===== src/rtl/btn_conditioner.sv =====
// -----------------------------------------------------------------------------
// btn_conditioner
//   Multi-channel push-button conditioner. Each channel is optionally inverted,
//   passed through a two-flop synchroniser, then debounced by a per-channel
//   counter. The debounced level only flips after the synchronised input has
//   disagreed with it for DEBOUNCE_CYCLES consecutive edges. Registered
//   one-cycle press/release pulses accompany each level change.
//
//   Parameters
//     N_BTN           number of independent channels (1..8)
//     DEBOUNCE_CYCLES consecutive disagreeing edges needed to flip the level (>=1)
//     ACTIVE_LOW      1 = raw pins are low when pressed
//
//   Ports
//     CLK         in   system clock, rising-edge
//     RST         in   synchronous active-high reset
//     btn_raw     in   [N_BTN] asynchronous raw pins
//     btn_level   out  [N_BTN] debounced pressed level (1 = pressed)
//     btn_press   out  [N_BTN] one-cycle pulse on debounced 0->1
//     btn_release out  [N_BTN] one-cycle pulse on debounced 1->0
// -----------------------------------------------------------------------------
module btn_conditioner #(
  parameter int N_BTN           = 3,
  parameter int DEBOUNCE_CYCLES = 12000,
  parameter int ACTIVE_LOW      = 0
) (
  input  logic             CLK,
  input  logic             RST,
  input  logic [N_BTN-1:0] btn_raw,
  output logic [N_BTN-1:0] btn_level,
  output logic [N_BTN-1:0] btn_press,
  output logic [N_BTN-1:0] btn_release
);

  // A single-cycle debounce still needs a 1-bit counter, so clamp the width.
  localparam int               CNT_W   = (DEBOUNCE_CYCLES > 1) ? $clog2(DEBOUNCE_CYCLES) : 1;
  localparam logic [CNT_W-1:0] CNT_MAX = CNT_W'(DEBOUNCE_CYCLES - 1);

  logic [N_BTN-1:0] w_raw;
  logic [N_BTN-1:0] r_sync1;
  logic [N_BTN-1:0] r_sync2;
  logic [N_BTN-1:0] r_level;
  logic [N_BTN-1:0] r_press;
  logic [N_BTN-1:0] r_release;
  logic [CNT_W-1:0] r_cnt     [N_BTN];
  logic [CNT_W-1:0] w_cnt_nxt [N_BTN];
  logic [N_BTN-1:0] w_mismatch;
  logic [N_BTN-1:0] w_toggle;
  logic [N_BTN-1:0] w_level_nxt;

  // Counter advance: agreement restarts the count; reaching the terminal
  // value also wraps to 0 because that edge flips the level instead.
  function automatic logic [CNT_W-1:0] cnt_step(input logic             mismatch,
                                                input logic [CNT_W-1:0] cnt);
    logic [CNT_W-1:0] nxt;
    nxt = '0;
    if (mismatch && (cnt != CNT_MAX)) begin
      nxt = cnt + CNT_W'(1);
    end
    return nxt;
  endfunction

  // Polarity normalisation happens before the synchroniser so that every
  // later stage works in "1 = pressed" terms.
  assign w_raw = (ACTIVE_LOW != 0) ? ~btn_raw : btn_raw;

  // Debounce decision, evaluated on the synchronised (stage 2) value.
  always_comb begin
    w_mismatch = '0;
    w_toggle   = '0;
    for (int i = 0; i < N_BTN; i++) begin
      w_mismatch[i] = (r_sync2[i] != r_level[i]);
      w_toggle[i]   = w_mismatch[i] && (r_cnt[i] == CNT_MAX);
      w_cnt_nxt[i]  = cnt_step(w_mismatch[i], r_cnt[i]);
    end
    w_level_nxt = r_level ^ w_toggle;
  end

  always_ff @(posedge CLK) begin
    if (RST) begin
      r_sync1   <= '0;
      r_sync2   <= '0;
      r_level   <= '0;
      r_press   <= '0;
      r_release <= '0;
      for (int i = 0; i < N_BTN; i++) begin
        r_cnt[i] <= '0;
      end
    end else begin
      // Stage 1/2: metastability synchroniser.
      r_sync1 <= w_raw;
      r_sync2 <= r_sync1;
      // Stage 3: debounce counter, level and edge pulses.
      for (int i = 0; i < N_BTN; i++) begin
        r_cnt[i] <= w_cnt_nxt[i];
      end
      r_level   <= w_level_nxt;
      // Pulses are registered with the level, so they coincide with the first
      // cycle of the new level; a toggle is either rising or falling, never both.
      r_press   <= w_toggle & w_level_nxt;
      r_release <= w_toggle & ~w_level_nxt;
    end
  end

  assign btn_level   = r_level;
  assign btn_press   = r_press;
  assign btn_release = r_release;

endmodule


===== config.mk =====
export PLATFORM = asap7
export DESIGN_NAME = btn_conditioner
export DESIGN_NICKNAME = d
export VERILOG_FILES = /design/src/rtl/btn_conditioner.sv
export SDC_FILE = /design/constraint.sdc
export NUM_CORES = 1
export LEC_CHECK = 0
export ABC_AREA = 1
export ABC_CLOCK_PERIOD_IN_PS = 160
export BUFFER_PORTS_ARGS = -buffer_cell BUFx4_ASAP7_75t_R
export CORE_MARGIN = 1.2
export CORE_UTILIZATION = 55
export CORNER = BC
export DETAILED_ROUTE_END_ITERATION = 12
export PLACE_DENSITY = 0.77
export SLEW_MARGIN = 30
export SYNTH_ARGS = -nofsm -noshare
export SYNTH_HDL_FRONTEND = slang
export SYNTH_SLANG_ARGS = --single-unit

===== constraint.sdc =====
# times in ps, capacitances in fF
create_clock -name CLK -period 160 [get_ports CLK]
set_input_delay 32 -clock CLK [delete_from_list [all_inputs] [get_ports CLK]]
set_output_delay 32 -clock CLK [all_outputs]
set_load 2 [all_outputs]

## After elaboration in Yosys (flattened, before gate mapping)

Memory sizes are Yosys's and may differ from the RTL's.
Cells that the tools add are included.

| storage, ports and cells | value |
|---|---|
| register bits | 15 |
| RAM bits | 42 |
| output and inout port bits | 9 |
| word-level logic and storage cells | 40 |
| memories kept | 1 |

| operators by class | value |
|---|---|
| add/subtract/negate cells | 3 |
| eq/ne operators | 9 |
| mux-type cells | 9 |
| bitwise operators | 7 |
| reduce and logical (&&, ||, !) cells | 6 |

Memories:

| name | depth | width | read ports | clocked after Yosys merged registers in | wr ports | RTL line | text |
|---|---|---|---|---|---|---|---|
| r_cnt | 3 | 14 | 3 | 0 | 3 | 45 | `logic [CNT_W-1:0] r_cnt [N_BTN];` |

Operator list:

| kind | number |
|---|---|
| $mux W14 | 6 |
| $add A14 B1 Y14 const B | 3 |
| $eq A14 B14 Y1 const B | 3 |
| $ne A14 B14 Y1 const B | 3 |
| $and A3 B3 Y3 | 2 |
| $logic_and A1 B1 Y1 | 6 |
| $mux W1 | 3 |
| $ne A1 B1 Y1 | 3 |
| $not A3 Y3 | 1 |
| $or A1 B1 Y1 | 3 |
| $xor A3 B3 Y3 | 1 |

## Longest topological paths before layout

| logic depth | value |
|---|---|
| depth after elaboration | 5 |
| depth in mapped cells | 7 |
| mapped depth without buffers | 7 |

## Least setup slack after synthesis

No wires, ideal clock.

| timing | value |
|---|---|
| kind | register to register |
| start | memory r_cnt[0][37] in the netlist's numbering |
| end | memory r_cnt[0][34] in the netlist's numbering |
| setup time | 15.1 ps |
| arrival | 161.7 ps |
| required time | 144.9 ps |
| setup slack | -16.8 ps |
| cell stages (with the launch flop) | 8 |
| path buffers | 1 |
| period minus slack after synthesis | 176.8 ps |
| path through | DFFHQNx1 -> INVx1 -> NAND2x1 -> NOR2x1 -> NAND3x1 -> OAI21x1 -> BUFx6f -> AOI21x1 |

RTL lines:

| what | RTL line |
|---|---|
| start, declared | 45 |

==> results_dict.tcl <==
set metrics [dict create \
    outcome "completed" \
    synth.distinct_cells 25 \
    maxCapViolCount 0 \
    rr_startpoint "r_cnt[0][30]" \
    n_fill_cell 404 \
    period_minus_slack_ps 157 \
    p_leak_nw 34.5 \
    place_hpwl_um 477 \
    dieArea_um2 128 \
    post-route-period-util 0.982 \
    cts_tree "done" \
    multi_input_area_um2 24.5 \
    syn_inst 331 \
    synth-async-reset-ratio 0 \
    core_um2 76.5 \
    drc_errors 0 \
    synth_nets 336 \
    grt_overflow_total 0 \
    synthesis.area_um2 43.7 \
    yosys_register_bits 57 \
    syn_to_final_growth_pct 21.4 \
    skew_ps 3.59 \
    ys_top_cells_by_count "66 x NOR2x1, 57 x DFFHQNx1, 53 x INVx1" \
    timing.rr.end "r_cnt[0][38]" \
    hold-worst-slack_ps 3.06 \
    cts_max_level 3 \
    max_freq_mhz 6360 \
    clock_path_buffers 2 \
    vias_per_cell 5.57 \
    nNetsFinal 404 \
    grt_max_degree 13 \
    power.density_nw_per_um2 17800 \
    drive_gt1_frac 0.324 \
    drt_iter0_markers 57 \
    slew_headroom 0.878 \
    start_util 0.571 \
    min_from "btn_raw[2]" \
    min_to "r_sync1[2]" \
    netlist_top_cells_area "DFFHQNx1 38%, NOR2x1 13%, NAND3x1 7.0%" \
    finalSetupViolCount 0 \
    vias 2609 \
    stdcell_count 468 \
    rsz0062_at_grt "yes" \
    die_h_um 11.3 \
    grt_pass1_wl_um 1060 \
    ir_drop_v 0.00452 \
    post-place-cells 445 \
    grt_pass1_vias 2574 \
    finalHoldViolCount 0 \
    cp_max_fo 12 \
    clk_latency_ps 44 \
    yosys_warnings 2 \
    fin_setup_tns_ps 0 \
    worstPathRequired_ps 195 \
    first_pass_iters 3 \
    row_count 32 \
    end_kind "register" \
    place.gp.congestion 0.503 \
    pin_count 14 \
    cp_data_arrival_time_ps 192 \
    reg2reg_depth 7 \
    port_buffers 13 \
    synth_top_area_frac 0.380 \
    synth_most_common_cell "NOR2x1" \
    hold_class "in2reg" \
    cts_sinks 57 \
    chipWidth_um 11.3 \
    worst_slack_ps 2.87 \
    synth_ff_type "DFFHQNx1" \
    pre_cts_ws_ps -0.349 \
    antenna_cells 0 \
    drv_slew 0 \
    grt_usage 0.0647 \
    wl_per_cell_um 1.29 \
    seqCellArea_um2 16.7 \
    antenna_left 0 \
    totalWireLength_um 602 \
    path_class "reg2reg" \
    cts_inserted_buffers 9 \
    startpoint_type "register" \
    holdPathStages 3 \
    yosys.area.top_type "DFFHQNx1" \
    worst_slew_pin_slew_ps 38.9 \
    yosysSeqAreaShare 0.380 \
    r2r_setup_slack_ps 3 \
    clkTransAtPathRegs_ps 22 \
    cts_root_buf "BUFx2" \
    total_power_uw 944 \
    syn_avg_cell_area_um2 0.132 \
]
## cells by family after synthesis
| family | after synthesis | synth area share |
|---|---|---|
| and+or+nand+nor | 152 | 0.367 |
| buffers and inverters | 63 | 0.0734 |
| DFF | 57 | 0.380 |
| AOI/OAI and AO/OA | 38 | 0.102 |
| xor gates and xnor gates | 21 | 0.0771 |
## where the power goes
group | total, mW | leakage, nW | internal (mW) | switching, mW
combinational | 0.0285 | 23.9 | 0.0130 | 0.0155
clock | 0.377 | 1.02 | 0.180 | 0.197
sequential | 0.538 | 9.52 | 0.536 | 0.00223
total | 0.944 | 34.5 | 0.729 | 0.215
## worst max-delay path, cell delays in order (launching register included)
cell and delay (ps):
DFFHQNx1 43, INVx1 19, NAND3x2 19, NOR2x2 14, INVx3 7, OAI21x1 8, BUFx6f 19, AOI21x1 12
## through the flow
| stage | area [µm²] | utilization |
|---|---|---|
| detailed placement | 50.8 | 0.664 |
| finish | 53.1 | 0.693 |
| floorplan | 44.2 | - |
| global route | 53.1 | 0.693 |
| global placement | 50.8 | 0.664 |
| CTS | 52.1 | 0.681 |
## repair_timing
action | CTS | global route
setup endpoints to repair | 3 | 13
cloned | 0 | 0
pin swaps | 0 | 4
setup buffers | 0 | 8
resized for setup | 1 | 5
endpoints found under the hold margin | 0 | 1
hold buffers | 0 | 1
## state kept, by name, summed over array words and instances, names as in the netlist
signal,flops
r_sync1,3
r_cnt,42
r_sync2,3
btn_level,3
btn_press,3
btn_release,3
## cells in the final DEF (no fill, tap or decap), types with 4 or more instances in the layout
| master | count |
|---|---|
| XNOR2x2 | 6 |
| BUFx6f | 4 |
| INVx1 | 51 |
| NOR2x2 | 6 |
| NAND3x1 | 17 |
| BUFx3 | 47 |
| AND2x2 | 6 |
| BUFx2 | 12 |
| OAI21x1 | 17 |
| XOR2x2 | 15 |
| OR3x1 | 4 |
| AOI21x1 | 16 |
| NAND2x1 | 29 |
| NAND2x2 | 4 |
| NOR3x1 | 14 |
| NOR2x1 | 63 |
| DFFHQNx1 | 54 |
| BUFx4 | 13 |
## routing by layer
metal	wire length, µm	vias to the layer above	track usage
M7	0	-	0
M6	0	0	0
M5	15	0	0.0245
M4	28	18	0.0179
M3	303	58	0.129
M2	253	1380	0.144
M1	-	1153	-
## worst max path at each step
stage / from / endpoint / slack (ps) / cells after the start
floorplan: r_cnt[0][0] / r_cnt[0][11] / -14 / 7
global placement: r_cnt[0][29] / r_cnt[0][39] / 2 / 6
detailed placement: r_cnt[0][29] / r_cnt[0][39] / -0.3 / 6
CTS: r_cnt[0][29] / r_cnt[0][41] / 0.9 / 7
global route: r_cnt[0][28] / r_cnt[0][41] / -0.8 / 7
finish: r_cnt[0][30] / r_cnt[0][38] / 3 / 7
## final cells by class
type	count	area share
flip-flops and latches	57	0.314
well taps	64	0.0352
repair buffers	65	0.115
clock buffers	15	0.0261
clock inverters	1	0.00137
inverters	55	0.0467
multi-input cells	211	0.462
No activity file was read; power rests on OpenSTA's default activity.
